--- config.mk ---
export PLATFORM = ihp-sg13g2
export DESIGN_NAME = sync_ram_clr
export DESIGN_NICKNAME = d
export VERILOG_FILES = /design/src/rtl/sync_ram_pkg.sv /design/src/rtl/sync_ram_clr_seq.sv /design/src/rtl/sync_ram_clr.sv
export SDC_FILE = /design/constraint.sdc
export NUM_CORES = 1
export LEC_CHECK = 0
export BUFFER_PORTS_ARGS = -buffer_cell sg13g2_buf_2
export CORE_MARGIN = 24
export CORE_UTILIZATION = 35
export CTS_CLUSTER_SIZE = 6
export DETAILED_ROUTE_END_ITERATION = 8
export GPL_ROUTABILITY_DRIVEN = 0
export HOLD_SLACK_MARGIN = 0.06
export SYNTH_ARGS = -nofsm -noshare
export SYNTH_HDL_FRONTEND = slang
export SYNTH_SLANG_ARGS = --single-unit
--- constraint.sdc ---
create_clock -name clock -period 1.7 [get_ports clock]
set_input_delay 0.085 -clock clock [delete_from_list [all_inputs] [get_ports clock]]
set_output_delay 0.085 -clock clock [all_outputs]
set_load 0.02 [all_outputs]
--- src/rtl/sync_ram_pkg.sv ---
// sync_ram_pkg: shared types and helpers for sync_ram_clr.
// Contents: state_t {CLEAR, READY}, clog2() address-width helper,
// even_par() parity over a vector zero-extended to MAX_W bits.
package sync_ram_pkg;
   typedef enum logic {CLEAR, READY} state_t;
   localparam int MAX_W = 256;
   function automatic int clog2(input int v);
      int r;
      r = 0;
      while ((1 << r) < v) r++;
      return r;
   endfunction
   // Zero-extension leaves the XOR unchanged, so callers cast narrower words up.
   function automatic logic even_par(input logic [MAX_W-1:0] v);
      return ^v;
   endfunction
endpackage

--- src/rtl/sync_ram_clr_seq.sv ---
// sync_ram_clr_seq: clear sequencer, owns state, sweep counter, busy and the array write-port mux.
// Ports: clock, reset (async, active-high), clear (start sweep, sampled in READY),
//        port_we/port_addr/port_word (qualified user write), mem_we/mem_addr/mem_word (to array),
//        ready (state is READY), busy (registered, high during sweep).
module sync_ram_clr_seq import sync_ram_pkg::*; #(
   parameter  int            DEPTH    = 8,
   parameter  int            MW       = 8,
   parameter  logic [MW-1:0] CLR_WORD = '0,
   localparam int            ADDR_W   = clog2(DEPTH)
) (
   input  logic              clock,
   input  logic              reset,
   input  logic              clear,
   input  logic              port_we,
   input  logic [ADDR_W-1:0] port_addr,
   input  logic [MW-1:0]     port_word,
   output logic              mem_we,
   output logic [ADDR_W-1:0] mem_addr,
   output logic [MW-1:0]     mem_word,
   output logic              ready,
   output logic              busy
);
   state_t            state;
   logic [ADDR_W-1:0] cnt;
   always_ff @(posedge clock or posedge reset)
      if (reset) begin
         state <= CLEAR;
         cnt   <= '0;
         busy  <= 1'b1;
      end else if (state == CLEAR) begin
         if (cnt == ADDR_W'(DEPTH - 1)) begin
            state <= READY;
            cnt   <= '0;
            busy  <= 1'b0;
         end else cnt <= cnt + 1'b1;
      end else if (clear) begin
         state <= CLEAR;
         cnt   <= '0;
         busy  <= 1'b1;
      end
   assign ready = (state == READY);
   // Port writes are only qualified in READY, so the two sources never collide.
   always_comb begin
      mem_we   = ready ? port_we : 1'b1;
      mem_addr = ready ? port_addr : cnt;
      mem_word = ready ? port_word : CLR_WORD;
   end
endmodule

--- src/rtl/sync_ram_clr.sv ---
// sync_ram_clr: single-clock RAM, separate write/read ports, registered 1-cycle read, built-in clear sweep.
// Ports: clock, reset (async, active-high), clear, wr_en/wr_addr/wr_data, rd_en/rd_addr,
//        rd_data/rd_valid (registered read result), busy (sweep in progress, accesses ignored).
// Option: define SYNC_RAM_PARITY_EN to store an even-parity bit per word, adding input
//        wr_par_inj (invert stored parity on accepted write) and output rd_perr (valid with rd_valid).
module sync_ram_clr import sync_ram_pkg::*; #(
   parameter  int                DATA_W    = 8,
   parameter  int                DEPTH     = 8,
   parameter  logic [DATA_W-1:0] CLEAR_VAL = '0,
   localparam int                ADDR_W    = clog2(DEPTH)
) (
   input  logic              clock,
   input  logic              reset,
   input  logic              clear,
   input  logic              wr_en,
   input  logic [ADDR_W-1:0] wr_addr,
   input  logic [DATA_W-1:0] wr_data,
   input  logic              rd_en,
   input  logic [ADDR_W-1:0] rd_addr,
`ifdef SYNC_RAM_PARITY_EN
   input  logic              wr_par_inj,
   output logic              rd_perr,
`endif
   output logic [DATA_W-1:0] rd_data,
   output logic              rd_valid,
   output logic              busy
);
`ifdef SYNC_RAM_PARITY_EN
   localparam int MW = DATA_W + 1;
   localparam logic [MW-1:0] CLR_WORD = {even_par(MAX_W'(CLEAR_VAL)), CLEAR_VAL};
   logic [MW-1:0] port_word;
   assign port_word = {even_par(MAX_W'(wr_data)) ^ wr_par_inj, wr_data};
`else
   localparam int MW = DATA_W;
   localparam logic [MW-1:0] CLR_WORD = CLEAR_VAL;
   logic [MW-1:0] port_word;
   assign port_word = wr_data;
`endif
   logic [MW-1:0]     mem [DEPTH];
   logic              ready, wr_acc, rd_acc, rd_in, mem_we;
   logic [ADDR_W-1:0] mem_addr;
   logic [MW-1:0]     mem_word, rd_word;
   assign wr_acc = ready & wr_en & ({1'b0, wr_addr} < (ADDR_W + 1)'(DEPTH));
   assign rd_acc = ready & rd_en;
   assign rd_in  = {1'b0, rd_addr} < (ADDR_W + 1)'(DEPTH);
   // Write-first: a same-cycle write to the read address is forwarded.
   assign rd_word = (wr_acc && wr_addr == rd_addr) ? port_word : mem[rd_addr];
   sync_ram_clr_seq #(.DEPTH(DEPTH), .MW(MW), .CLR_WORD(CLR_WORD)) u_seq (
      .clock     (clock),
      .reset     (reset),
      .clear     (clear),
      .port_we   (wr_acc),
      .port_addr (wr_addr),
      .port_word (port_word),
      .mem_we    (mem_we),
      .mem_addr  (mem_addr),
      .mem_word  (mem_word),
      .ready     (ready),
      .busy      (busy)
   );
   always_ff @(posedge clock)
      if (mem_we) mem[mem_addr] <= mem_word;
   always_ff @(posedge clock or posedge reset)
      if (reset) begin
         rd_data  <= '0;
         rd_valid <= 1'b0;
`ifdef SYNC_RAM_PARITY_EN
         rd_perr  <= 1'b0;
`endif
      end else begin
         rd_valid <= rd_acc;
         if (rd_acc) begin
            rd_data <= rd_in ? rd_word[DATA_W-1:0] : '0;
`ifdef SYNC_RAM_PARITY_EN
            rd_perr <= rd_in & (^rd_word);
`endif
         end
      end
endmodule

==> metrics.md, run 1 <==
| Metric | Value |
|---|---|
| Wire length on Metal2 | `about 5800 microns` |
| Synth cell types | `25` |
| Slew Limit Headroom | `0.887` |
| Grt total ovfl | `0` |
| Fin crit share | `0.941` |
| RSZ-0062 raised after global routing | `no` |
| Most common cell after layout, fill and taps aside | `dfrbpq_1` |
| First-pass GRT wire length | `between 15000 and 20000 microns` |
| Max clock buf depth | `2` |
| I/O Buffers | `28` |
| Worst skew pair latency | `approximately 0.33 ns` |
| Vias in the first global route | `between 2k and 3k` |
| Post-CTS setup repair buffer count | `0` |
| Most used DFF post-synth | `dfrbpq_1` |
| Crit Path Class | `flip-flop to flip-flop` |
| Post-synthesis compound-gate area fraction | `0.0392` |
| Synthesized netlist cell count | `about 270` |
| Worst Path Required | `~1.9 ns` |
| Die area | `about 35000 sq um` |
| CTS tree | `built` |
| Register area share after synthesis | `0.573` |
| Detailed-placement wirelength estimate | `8450 microns` |
| Worst setup slack after layout | `about 0.1 ns` |
| Largest net degree at the start of global routing | `17` |
| IO Count | `29` |
| DR iter-0 viols | `66` |
| Crit path largest cell delay | `between 0.4 and 0.5 ns` |
| Root Driver | `buf_4` |
| Main combinational cell family by area after synthesis | `multiplexers` |
| Highest clock rate | `approximately 630 MHz` |
| Antenna diode count | `0` |
| Starting density of the core | `0.366` |
| Vias per cell | `between 5 and 6` |
| Syn-to-layout area delta | `17.6%` |
| Placement Setup Slack | `between 0.4 and 0.5 ns` |
| Seq cells post-synth | `between 70 and 80` |
| Max Slew Vio Count | `0` |
| Final setup vio count | `0` |
| Leakage | `approximately 700 nW` |
| Num CTS Buffers | `17` |
| Post-synthesis simple-gate area fraction | `0.0699` |
| Share of cells above drive strength 1 | `0.149` |
| Startpoint Class | `flip-flop` |
| Max Clock Skew | `~0.007 ns` |
| Hold Fails Final Rpt | `0` |
| Mux contribution to synthesized area | `0.272` |
| HP Class | `primary input to flip-flop` |
| Critical path fanouts, max | `8` |
| Antenna Nets Post-Route | `0` |
| Die width | `186 microns` |
| Clock-pin slew on the worst setup and hold paths | `~0.03 ns` |
| Drt first pass iters | `4` |
| # H-tree levels | `4` |
| Mapped Area | `roughly 6700 sq um` |
| Status | `finished, violations left` |
| Pwr/cell area | `between 800 and 900 nW/um^2` |
| Setup_tns | `0 ns` |
| Crit path capture type | `flip-flop` |
| Metal4 wire length | `236 microns` |
| Cell Rows | `35` |
| DIE HEIGHT | `approximately 190 microns` |
| Well Taps | `0` |
| Layout net count | `~400` |
| Most frequent cells in the layout | `dfrbpq_1, mux2_1, tiehi, buf_2` |
| Worst EP arrival | `about 1.8 ns` |
| Max-fanout violation count | `1` |
| WL/cell | `between 30 and 40 microns` |
| DRC viols | `0` |
| CORE AREA | `roughly 18000 sq um` |
| Vias | `between 2k and 2.5k` |
| GR Util All Layers | `0.0476` |
| Top Layer Used | `Metal4` |
| Failing checks | `fanout limit` |
| Syn Area/Cell | `24.8 sq um` |
| CP Cell Sequence | `mux2_2, xnor2_1, and3_1, a21oi_2, a221oi_1, dlygate4sd3_1` |
| Min Clock Period, post-route | `1.60 ns` |
| Clock sinks | `78` |
| Final wirelength | `11600 microns` |
| Max-cap violations | `0` |
| Largest vdd supply drop | `roughly 7000 uV` |
| Xor/xnor share of the synthesized area | `0.00653` |
| Tightest Pin Transition | `between 0.2 and 0.3 ns` |
| CP max stage cell | `dlygate4sd3_1` |
| Metal3 WL | `5520 microns` |
| Initial antenna violation count | `0` |
| Yosys warns | `1` |
## repair_timing
action / 4_1_cts / 5_1_grt
resized for setup: 0 / 1
hold buffers: 10 / 0
endpoints found under the hold margin: 13 / 0
setup endpoints to repair: 0 / 1
## through the flow
step,power [mW],std cells,util,cell area [sq um],hold WS [ns]
floorplan,5.23,332,-,7130,0.195
global placement,5.65,353,0.399,7270,0.267
detailed placement,5.69,353,0.399,7270,0.278
CTS,6.93,382,0.430,7840,0.0721
global route,7.19,382,0.430,7840,0.0624
finish,6.87,382,0.430,7840,0.0677
## metal layers
metal,GRT usage,vias up
Metal5,0,-
Metal4,0.00157,0
Metal3,0.0796,25
Metal2,0.113,1028
Metal1,-,1197
## logic make-up (layout without fill, tap and decap cells)
group / count (synthesis) / in the layout
AOI/OAI and AO/OA: 23 / 23
xor gates and xnor gates: 3 / 3
buffers and inverters: 30 / 80
DFF: 78 / 78
muxes: 82 / 82
other: 1 / 64
and+or+nand+nor: 52 / 52
## Yosys cell counts (2+ instances only)
library cell  instances  area share
buf_1                11       0.012
buf_4                 3      0.0065
nand3_1               2      0.0027
nor2_1               12       0.013
o21ai_1              11       0.015
nand2b_1             11       0.015
nand2_1               3      0.0033
inv_1                11      0.0090
and2_1                9       0.012
dfrbpq_1             78        0.57
nand2_2               6      0.0098
buf_8                 2      0.0071
and3_1                2      0.0038
buf_2                 3      0.0041
a21oi_1               2      0.0027
nor2b_1               6      0.0082
a221oi_1              8       0.017
mux4_1               16       0.091
mux2_2                2      0.0060
xnor2_1               3      0.0065
mux2_1               64        0.17
## final timing paths
path / from / endpoint / slack (ns) / cells past startpoint
max in group asynchronous: reset / u_seq.cnt[2] / 1.30 / 3
worst min-delay path: rd_addr[2] / rd_data[7] / 0.07 / 4
min in group asynchronous: reset / rd_valid / 0.10 / 2
worst max-delay path: u_seq.ready / rd_data[3] / 0.10 / 6
worst min register to register: u_seq.busy / u_seq.busy / 0.30 / 2
worst max register to register: u_seq.ready / rd_data[3] / 0.10 / 6
## power breakdown
group          switching [mW]  internal, mW
combinational           0.828          1.04
clock                   0.475         0.712
sequential              0.254          3.57
total                    1.56          5.32
## area by class of cell
type	count	area [sq um]
clock buffer	17	392
clock inverter	2	10.9
fill	1052	10400
inverter	11	59.9
multi-input combinational	160	2580
sequential	78	3820
tie	64	464
timing repair buffer	50	508
## sequential cells by signal, indices dropped and copies added (netlist names)
register	count
u_seq.busy	1
u_seq.cnt	3
rd_data	8
mem	64
rd_valid	1
u_seq.ready	1
## critical path: cells and delay by family (launching register included)
family / cells / cell delay, ns
buffers and inverters: 1 / 0.41
AND/OR/NAND/NOR: 1 / 0.16
multiplexers: 1 / 0.24
AO/OA/AOI/OAI: 2 / 0.33
XOR/XNOR: 1 / 0.08
flip-flops: 1 / 0.25
Power figures use the tool's default switching activity.
==> run 2: changes to the inputs <==
==> constraint.sdc (replaced) <==
create_clock -name clock -period 1.3 [get_ports clock]
set_input_delay 0.065 -clock clock [delete_from_list [all_inputs] [get_ports clock]]
set_output_delay 0.065 -clock clock [all_outputs]
set_load 0.02 [all_outputs]
==> run 2 against run 1 <==
First-iteration DRC count increased by 36%. The flow still finishes with violations (fanout limit). Via count unchanged. Hold slack improved by 0.14 ns. Combinational power increased by 28%. Sequential share of layout area decreased by 0.34 points. Largest cell class unchanged. Fmax increased by 37%. Register-to-register slack improved by 0.04 ns. Global-route usage decreased by 0.19 points. Sequential power increased by 31%. Die area unchanged.
==> metrics.md, run 2 (synthesis gave the netlist of run 1 again) <==
| Metric | Value |
|---|---|
| Status | `finished, violations left` |
| Failing checks | `fanout limit` |
| Crit Path Class | `flip-flop to flip-flop` |
| R2R Setup Slk | `0.14 ns (+0.04 ns)` |
| DR iter-0 viols | `90 (+36%)` |
| DRC viols | `0 (unchanged)` |
| Largest net degree at the start of global routing | `17 (unchanged)` |
| Reg-to-reg startpoint | `u_seq.ready` |
| I/O Buffers | `28 (unchanged)` |
| DIE HEIGHT | `186 microns (unchanged)` |
| GR Util All Layers | `0.0456 (-0.00195)` |
| Max-fanout violation count | `1 (unchanged)` |
| Num CTS Buffers | `17 (unchanged)` |
| Syn-to-layout area delta | `18.4%` |
| Share of cells above drive strength 1 | `0.161 (+0.0114)` |
| Tightest Pin Transition | `0.247 ns (-0.0369 ns)` |
| Reg2Reg Depth | `6 (unchanged)` |
| Leakage | `693 nW (-0.70%)` |
| HP Class | `primary input to flip-flop` |
| Worst setup slack after layout | `0.137 ns (+0.0362 ns)` |
| Largest vdd supply drop | `11700 uV (+72%)` |
| Antenna Nets Post-Route | `0 (unchanged)` |
| CP max stage cell | `dfrbpq_2` |
| WL/cell | `28.3 microns (-6.5%)` |
| Fin crit share | `0.895 (-0.0460)` |
| Placement Setup Slack | `0.0701 ns (-0.338 ns)` |
| Clock-pin slew on the worst setup and hold paths | `0.03 ns (about the same)` |
| Max clock buf depth | `2 (unchanged)` |
| Grt total ovfl | `0 (unchanged)` |
| Max reg flops | `64 (unchanged)` |
| Slew Limit Headroom | `0.902 (+0.0147)` |
| Final Non-Filler Cells | `386 (+1.0%)` |
| CP Cell Sequence | `buf_2, nand3b_1, nand2b_1, nor2b_1, buf_2, mux2_1` |
| Well Taps | `0 (unchanged)` |
| First-pass GRT wire length | `17300 microns (-2.7%)` |
| Clock share of power | `0.173 (about the same)` |
| Cell mode on critical path | `buf_2` |
| Startpoint Class | `flip-flop` |
| Setup_tns | `0 ns (unchanged)` |
| Int Pwr | `6.95 mW (+31%)` |
| Hold Fails Final Rpt | `0 (unchanged)` |
| Worst Path Required | `1.51 ns (-0.40 ns)` |
| Die area | `34600 sq um (unchanged)` |
| Most flop-heavy register | `mem` |
| Vias | `2250 (unchanged)` |
| Antenna diode count | `0 (unchanged)` |
| WHS Path Cells | `5 (+1)` |
| Pwr/cell area | `1130 nW/um^2 (+29%)` |
| Multi-input logic area | `2590 sq um (+0.14%)` |
| Register area | `3820 sq um (about the same)` |
| IO Count | `29 (unchanged)` |
| Final setup vio count | `0 (unchanged)` |
| Combinational Power Share | `0.267 (-0.005)` |
| CP startpoint | `u_seq.ready` |
| Clock sinks | `78 (unchanged)` |
| Root Driver | `buf_4` |
| Sequential share of power | `0.560 (+0.004)` |
| RSZ-0062 raised after global routing | `no` |
| Vias in the first global route | `2556 (+1.2%)` |
| Crit path largest cell delay | `0.23 ns (-0.18 ns)` |
| # H-tree levels | `4 (unchanged)` |
| Vias per cell | `5.83 (-1.0%)` |
| Worst r2r dst | `mem[6][0]` |
| Min Clock Period, post-route | `1.16 ns (-0.436 ns)` |
| Highest clock rate | `860 MHz (+37%)` |
| Fill cells | `1058 (+0.57%)` |
| CORE AREA | `18200 sq um (unchanged)` |
| Largest registers | `mem: 64 flops, rd_data: 8 flops, u_seq.cnt: 3 flops` |
| Placed insts | `355 (+0.57%)` |
| Crit path capture type | `flip-flop` |
| Final wirelength | `10900 microns (-5.5%)` |
| Detailed-placement wirelength estimate | `8380 microns (-0.92%)` |
| Most common cell after layout, fill and taps aside | `dfrbpq_1` |
| Worst EP arrival | `1.38 ns (-0.43 ns)` |
| Layout net count | `405 (+1.0%)` |
| Max Clock Skew | `0.00489 ns (-0.00198 ns)` |
| Die width | `186 microns (unchanged)` |
| P_sw | `2.00 mW (+29%)` |
| Most frequent cells in the layout | `dfrbpq_1, mux2_1, tiehi, buf_2` |
| Worst skew pair latency | `0.33 ns (about the same)` |
| Drt first pass iters | `4 (unchanged)` |
| Switching Share | `0.223 (-0.00304)` |
| Cell Rows | `35 (unchanged)` |
| Hold_sp | `rd_addr[1]` |
| Initial antenna violation count | `0 (unchanged)` |
| Starting density of the core | `0.366 (unchanged)` |
| Critical path fanouts, max | `8 (unchanged)` |
| CTS tree | `built` |
| Max-cap violations | `0 (unchanged)` |
| Hold path endpoint | `rd_data[4]` |
| Max Slew Vio Count | `0 (unchanged)` |
[run 2: changes by cell type in the layout (fill, tap and decap cells not counted), sizes merged]
cell | before | now
buf | 57 | 59
dlygate4sd3 | 10 | 12
[run 2: how the worst max path moves through the flow]
stage	depth (start not counted)	end	slack, ns
final	6	mem[6][0]	0.14
after global routing	5	rd_data[5]	0.02
after CTS	5	rd_data[1]	0.07
after detailed placement	5	rd_data[1]	0.07
after global placement	6	mem[6][5]	0.09
after floorplan	7	rd_data[0]	0.23
[run 2: power groups by stage]
stage | Clock [mW] | Combinational [mW] | Sequential (mW)
2_1_floorplan | 0 | 1.85 | 4.99
3_3_place_gp | 0 | 2.34 | 5.04
3_5_place_dp | 0 | 2.38 | 5.05
4_1_cts | 1.59 | 2.42 | 5.02
5_1_grt | 1.68 | 2.63 | 5.10
6_report | 1.55 | 2.39 | 5.01
[run 2: layout make-up]
cell class | instances | area share
clock buffers | 17 | 0.0496
clock inverters | 2 | 0.00138
inverters | 11 | 0.00758
multi-input cells | 160 | 0.327
flip-flops and latches | 78 | 0.484
tie cells | 64 | 0.0588
repair buffers | 54 | 0.0710
[run 2: timing repair]
item,4_1_cts,5_1_grt
setup buffers,0,0
hold buffers,12,0
endpoints found under the setup margin,0,24
endpoints found under the hold margin,19,0
resized for setup,0,4
[run 2: stage by stage]
stage	power (mW)	utilization	hold WS, ns	area (sq um)
2_1_floorplan	6.84	-	0.175	7130
3_3_place_gp	7.38	0.400	0.252	7290
3_5_place_dp	7.43	0.400	0.255	7290
4_1_cts	9.02	0.433	0.187	7890
5_1_grt	9.40	0.433	0.227	7900
6_report	8.95	0.433	0.209	7900
[run 2: metal layers]
metal | vias to the layer above | wire, microns | part of all wire | global-route usage
Metal5 | - | 0 | 0 | 0
Metal4 | 0 | 37 | 0.0034 | 0
Metal3 | 10 | 5640 | 0.52 | 0.0845
Metal2 | 1038 | 5240 | 0.48 | 0.0991
Metal1 | 1202 | - | - | -
[run 2: worst max-delay path, delay by kind of cell (launching register included)]
kind | cells | cell delay (ns)
buf+inv | 2 | 0.28
flops | 1 | 0.23
mux | 1 | 0.19
simple gates | 3 | 0.35
==> run 3: changes to the inputs <==
==> constraint.sdc (replaced) <==
create_clock -name clock -period 1.2 [get_ports clock]
set_input_delay 0.06 -clock clock [delete_from_list [all_inputs] [get_ports clock]]
set_output_delay 0.06 -clock clock [all_outputs]
set_load 0.02 [all_outputs]
==> run 3 against run 2 <==
The flow still finishes with violations (fanout limit). Total power increased by 10%. Sequential power increased by 8.2%. Clock-buffer cell count unchanged. Via count increased by 3.4%. Sequential share of layout area decreased by 0.97 points. Global-route usage about the same. Critical path depth unchanged. Setup slack got worse by 0.082 ns. Combinational power increased by 16%. Highest routed layer unchanged.
==> metrics.md, run 3 (synthesis gave the netlist of run 1 again) <==
| Metric | Value |
|---|---|
| Status | `finished, violations left` |
| Failing checks | `fanout limit` |
| Setup_tns | `0 ns (unchanged)` |
| Vias per cell | `5.82 (-0.24%)` |
| Critical path fanouts, max | `8 (unchanged)` |
| Max clock buf depth | `2 (unchanged)` |
| Fin crit share | `0.955 (+0.0598)` |
| HP Class | `primary input to flip-flop` |
| Antenna diode count | `0 (unchanged)` |
| Root Driver | `buf_4` |
| Crit Path Class | `flip-flop to flip-flop` |
| Slew Limit Headroom | `0.898 (-0.00397)` |
| Most common cell after layout, fill and taps aside | `dfrbpq_1` |
| Vias in the first global route | `2533 (-0.90%)` |
| Grt total ovfl | `0 (unchanged)` |
| Antenna Nets Post-Route | `0 (unchanged)` |
| DR iter-0 viols | `89 (-1.1%)` |
| Clock-pin slew on the worst setup and hold paths | `0.03 ns (about the same)` |
| Syn-to-layout area delta | `20.8%` |
| Clock sinks | `78 (unchanged)` |
| Hold Fails Final Rpt | `0 (unchanged)` |
| Crit path capture type | `flip-flop` |
| Initial antenna violation count | `0 (unchanged)` |
| Hold_sp | `rd_addr[1]` |
| Num CTS Buffers | `17 (unchanged)` |
| Reg-to-reg startpoint | `u_seq.ready` |
| R2R Setup Slk | `0.05 ns (-0.08 ns)` |
| Worst r2r dst | `mem[4][5]` |
| Max Clock Skew | `0.00355 ns (-0.00134 ns)` |
| Highest clock rate | `873 MHz (+1.5%)` |
| Final non-filler cell area | `8060 sq um (+2.0%)` |
| CP Cell Sequence | `buf_1, nor2_1, nand2b_1, buf_1, nand2_2, mux2_1` |
| Starting density of the core | `0.366 (unchanged)` |
| Crit path largest cell delay | `0.20 ns (-0.03 ns)` |
| IO Count | `29 (unchanged)` |
| Drt first pass iters | `4 (unchanged)` |
| # H-tree levels | `4 (unchanged)` |
| Worst skew pair latency | `0.34 ns (about the same)` |
| Startpoint Class | `flip-flop` |
| Worst Path Required | `1.42 ns (-0.09 ns)` |
| Die width | `186 microns (unchanged)` |
| Tightest Pin Transition | `0.257 ns (+0.00995 ns)` |
| First-pass GRT wire length | `17100 microns (-1.2%)` |
| WL/cell | `27.3 microns (-3.4%)` |
| Well Taps | `0 (unchanged)` |
| Largest vdd supply drop | `15200 uV (+30%)` |
| Leakage | `682 nW (-1.5%)` |
| Most flop-heavy register | `mem` |
| Cell Rows | `35 (unchanged)` |
| Worst EP arrival | `1.36 ns (-0.02 ns)` |
| Detailed-placement wirelength estimate | `8320 microns (-0.72%)` |
| WHS Path Cells | `4 (-1)` |
| Hold path endpoint | `rd_data[4]` |
| Largest net degree at the start of global routing | `17 (unchanged)` |
| Final wirelength | `10900 microns (+0.14%)` |
| Reg2Reg Depth | `6 (unchanged)` |
| I/O Buffers | `28 (unchanged)` |
| Max reg flops | `64 (unchanged)` |
| CORE AREA | `18200 sq um (unchanged)` |
| Layout net count | `419 (+3.5%)` |
| DRC viols | `0 (unchanged)` |
| Largest registers | `mem: 64 flops, rd_data: 8 flops, u_seq.cnt: 3 flops` |
| CTS tree | `built` |
| Pwr/cell area | `1230 nW/um^2 (+8.1%)` |
| Vias | `2326 (+3.4%)` |
| Most frequent cells in the layout | `dfrbpq_1, mux2_1, tiehi, buf_2, buf_8` |
| Min Clock Period, post-route | `1.15 ns (-0.0177 ns)` |
| GR Util All Layers | `0.0452 (-0.000401)` |
| Placed cell area | `7410 sq um (+1.6%)` |
| Max-fanout violation count | `1 (unchanged)` |
| Share of cells above drive strength 1 | `0.170 (+0.00938)` |
| Die area | `34600 sq um (unchanged)` |
| Max Slew Vio Count | `0 (unchanged)` |
| RSZ-0062 raised after global routing | `no` |
| Cell mode on critical path | `buf_1` |
| Max-cap violations | `0 (unchanged)` |
| DIE HEIGHT | `186 microns (unchanged)` |
| Final setup vio count | `0 (unchanged)` |
| CP max stage cell | `dfrbpq_2` |
-- run 3: worst max path at each step --
stage / startpoint / endpoint / slack [ns] / depth (start not counted)
finish: u_seq.ready / mem[4][5] / 0.05 / 6
detailed placement: u_seq.ready / rd_data[1] / 0.02 / 5
global placement: u_seq.ready / rd_data[2] / 0.05 / 5
global route: u_seq.ready / mem[4][7] / 0.001 / 6
CTS: u_seq.ready / rd_data[1] / 0.02 / 5
floorplan: u_seq.ready / rd_data[0] / 0.13 / 7
-- run 3: final cells by class --
| class | instances | area, sq um |
|---|---|---|
| clock buffer | 17 | 392 |
| clock inverter | 2 | 10.9 |
| fill | 1061 | 10200 |
| inverter | 11 | 59.9 |
| multi-input combinational | 160 | 2580 |
| sequential | 78 | 3820 |
| tie | 64 | 464 |
| timing repair buffer | 68 | 726 |
-- run 3: metrics by stage --
stage / setup WS [ns] / power, mW / std cells / hold slack [ns] / util
2_1_floorplan: 0.128 / 7.41 / 332 / 0.170 / -
3_3_place_gp: 0.0523 / 8.12 / 365 / 0.246 / 0.407
3_5_place_dp: 0.0202 / 8.16 / 365 / 0.253 / 0.407
4_1_cts: 0.0164 / 9.88 / 396 / 0.129 / 0.439
5_1_grt: 0.00138 / 10.3 / 400 / 0.131 / 0.442
6_report: 0.0545 / 9.88 / 400 / 0.129 / 0.442
-- run 3: per-layer routing --
metal   share of wire  wire length, microns  GRT usage  vias to the layer above
Metal5              0                     0          0                        -
Metal4          0.015                   163          0                        0
Metal3           0.50                  5480     0.0819                       31
Metal2           0.48                  5290      0.101                     1059
Metal1              -                     -          -                     1236
-- run 3: timing repair --
action | CTS | global route
endpoints found under the setup margin | 0 | 48
endpoints found under the hold margin | 19 | 0
hold buffers | 12 | 0
resized for setup | 0 | 2
setup buffers | 0 | 4
-- run 3: worst max-delay path: cells and delay by family, from the launching register on --
kind	cells	cell delay, ns
buffers and inverters	2	0.24
flip-flops	1	0.20
AND/OR/NAND/NOR	3	0.40
multiplexers	1	0.18
-- run 3: power breakdown --
group	switching [mW]	internal, mW	total, mW
registers	0.370	5.05	5.42
logic	1.15	1.63	2.78
clock network	0.664	1.01	1.67
total	2.19	7.69	9.88
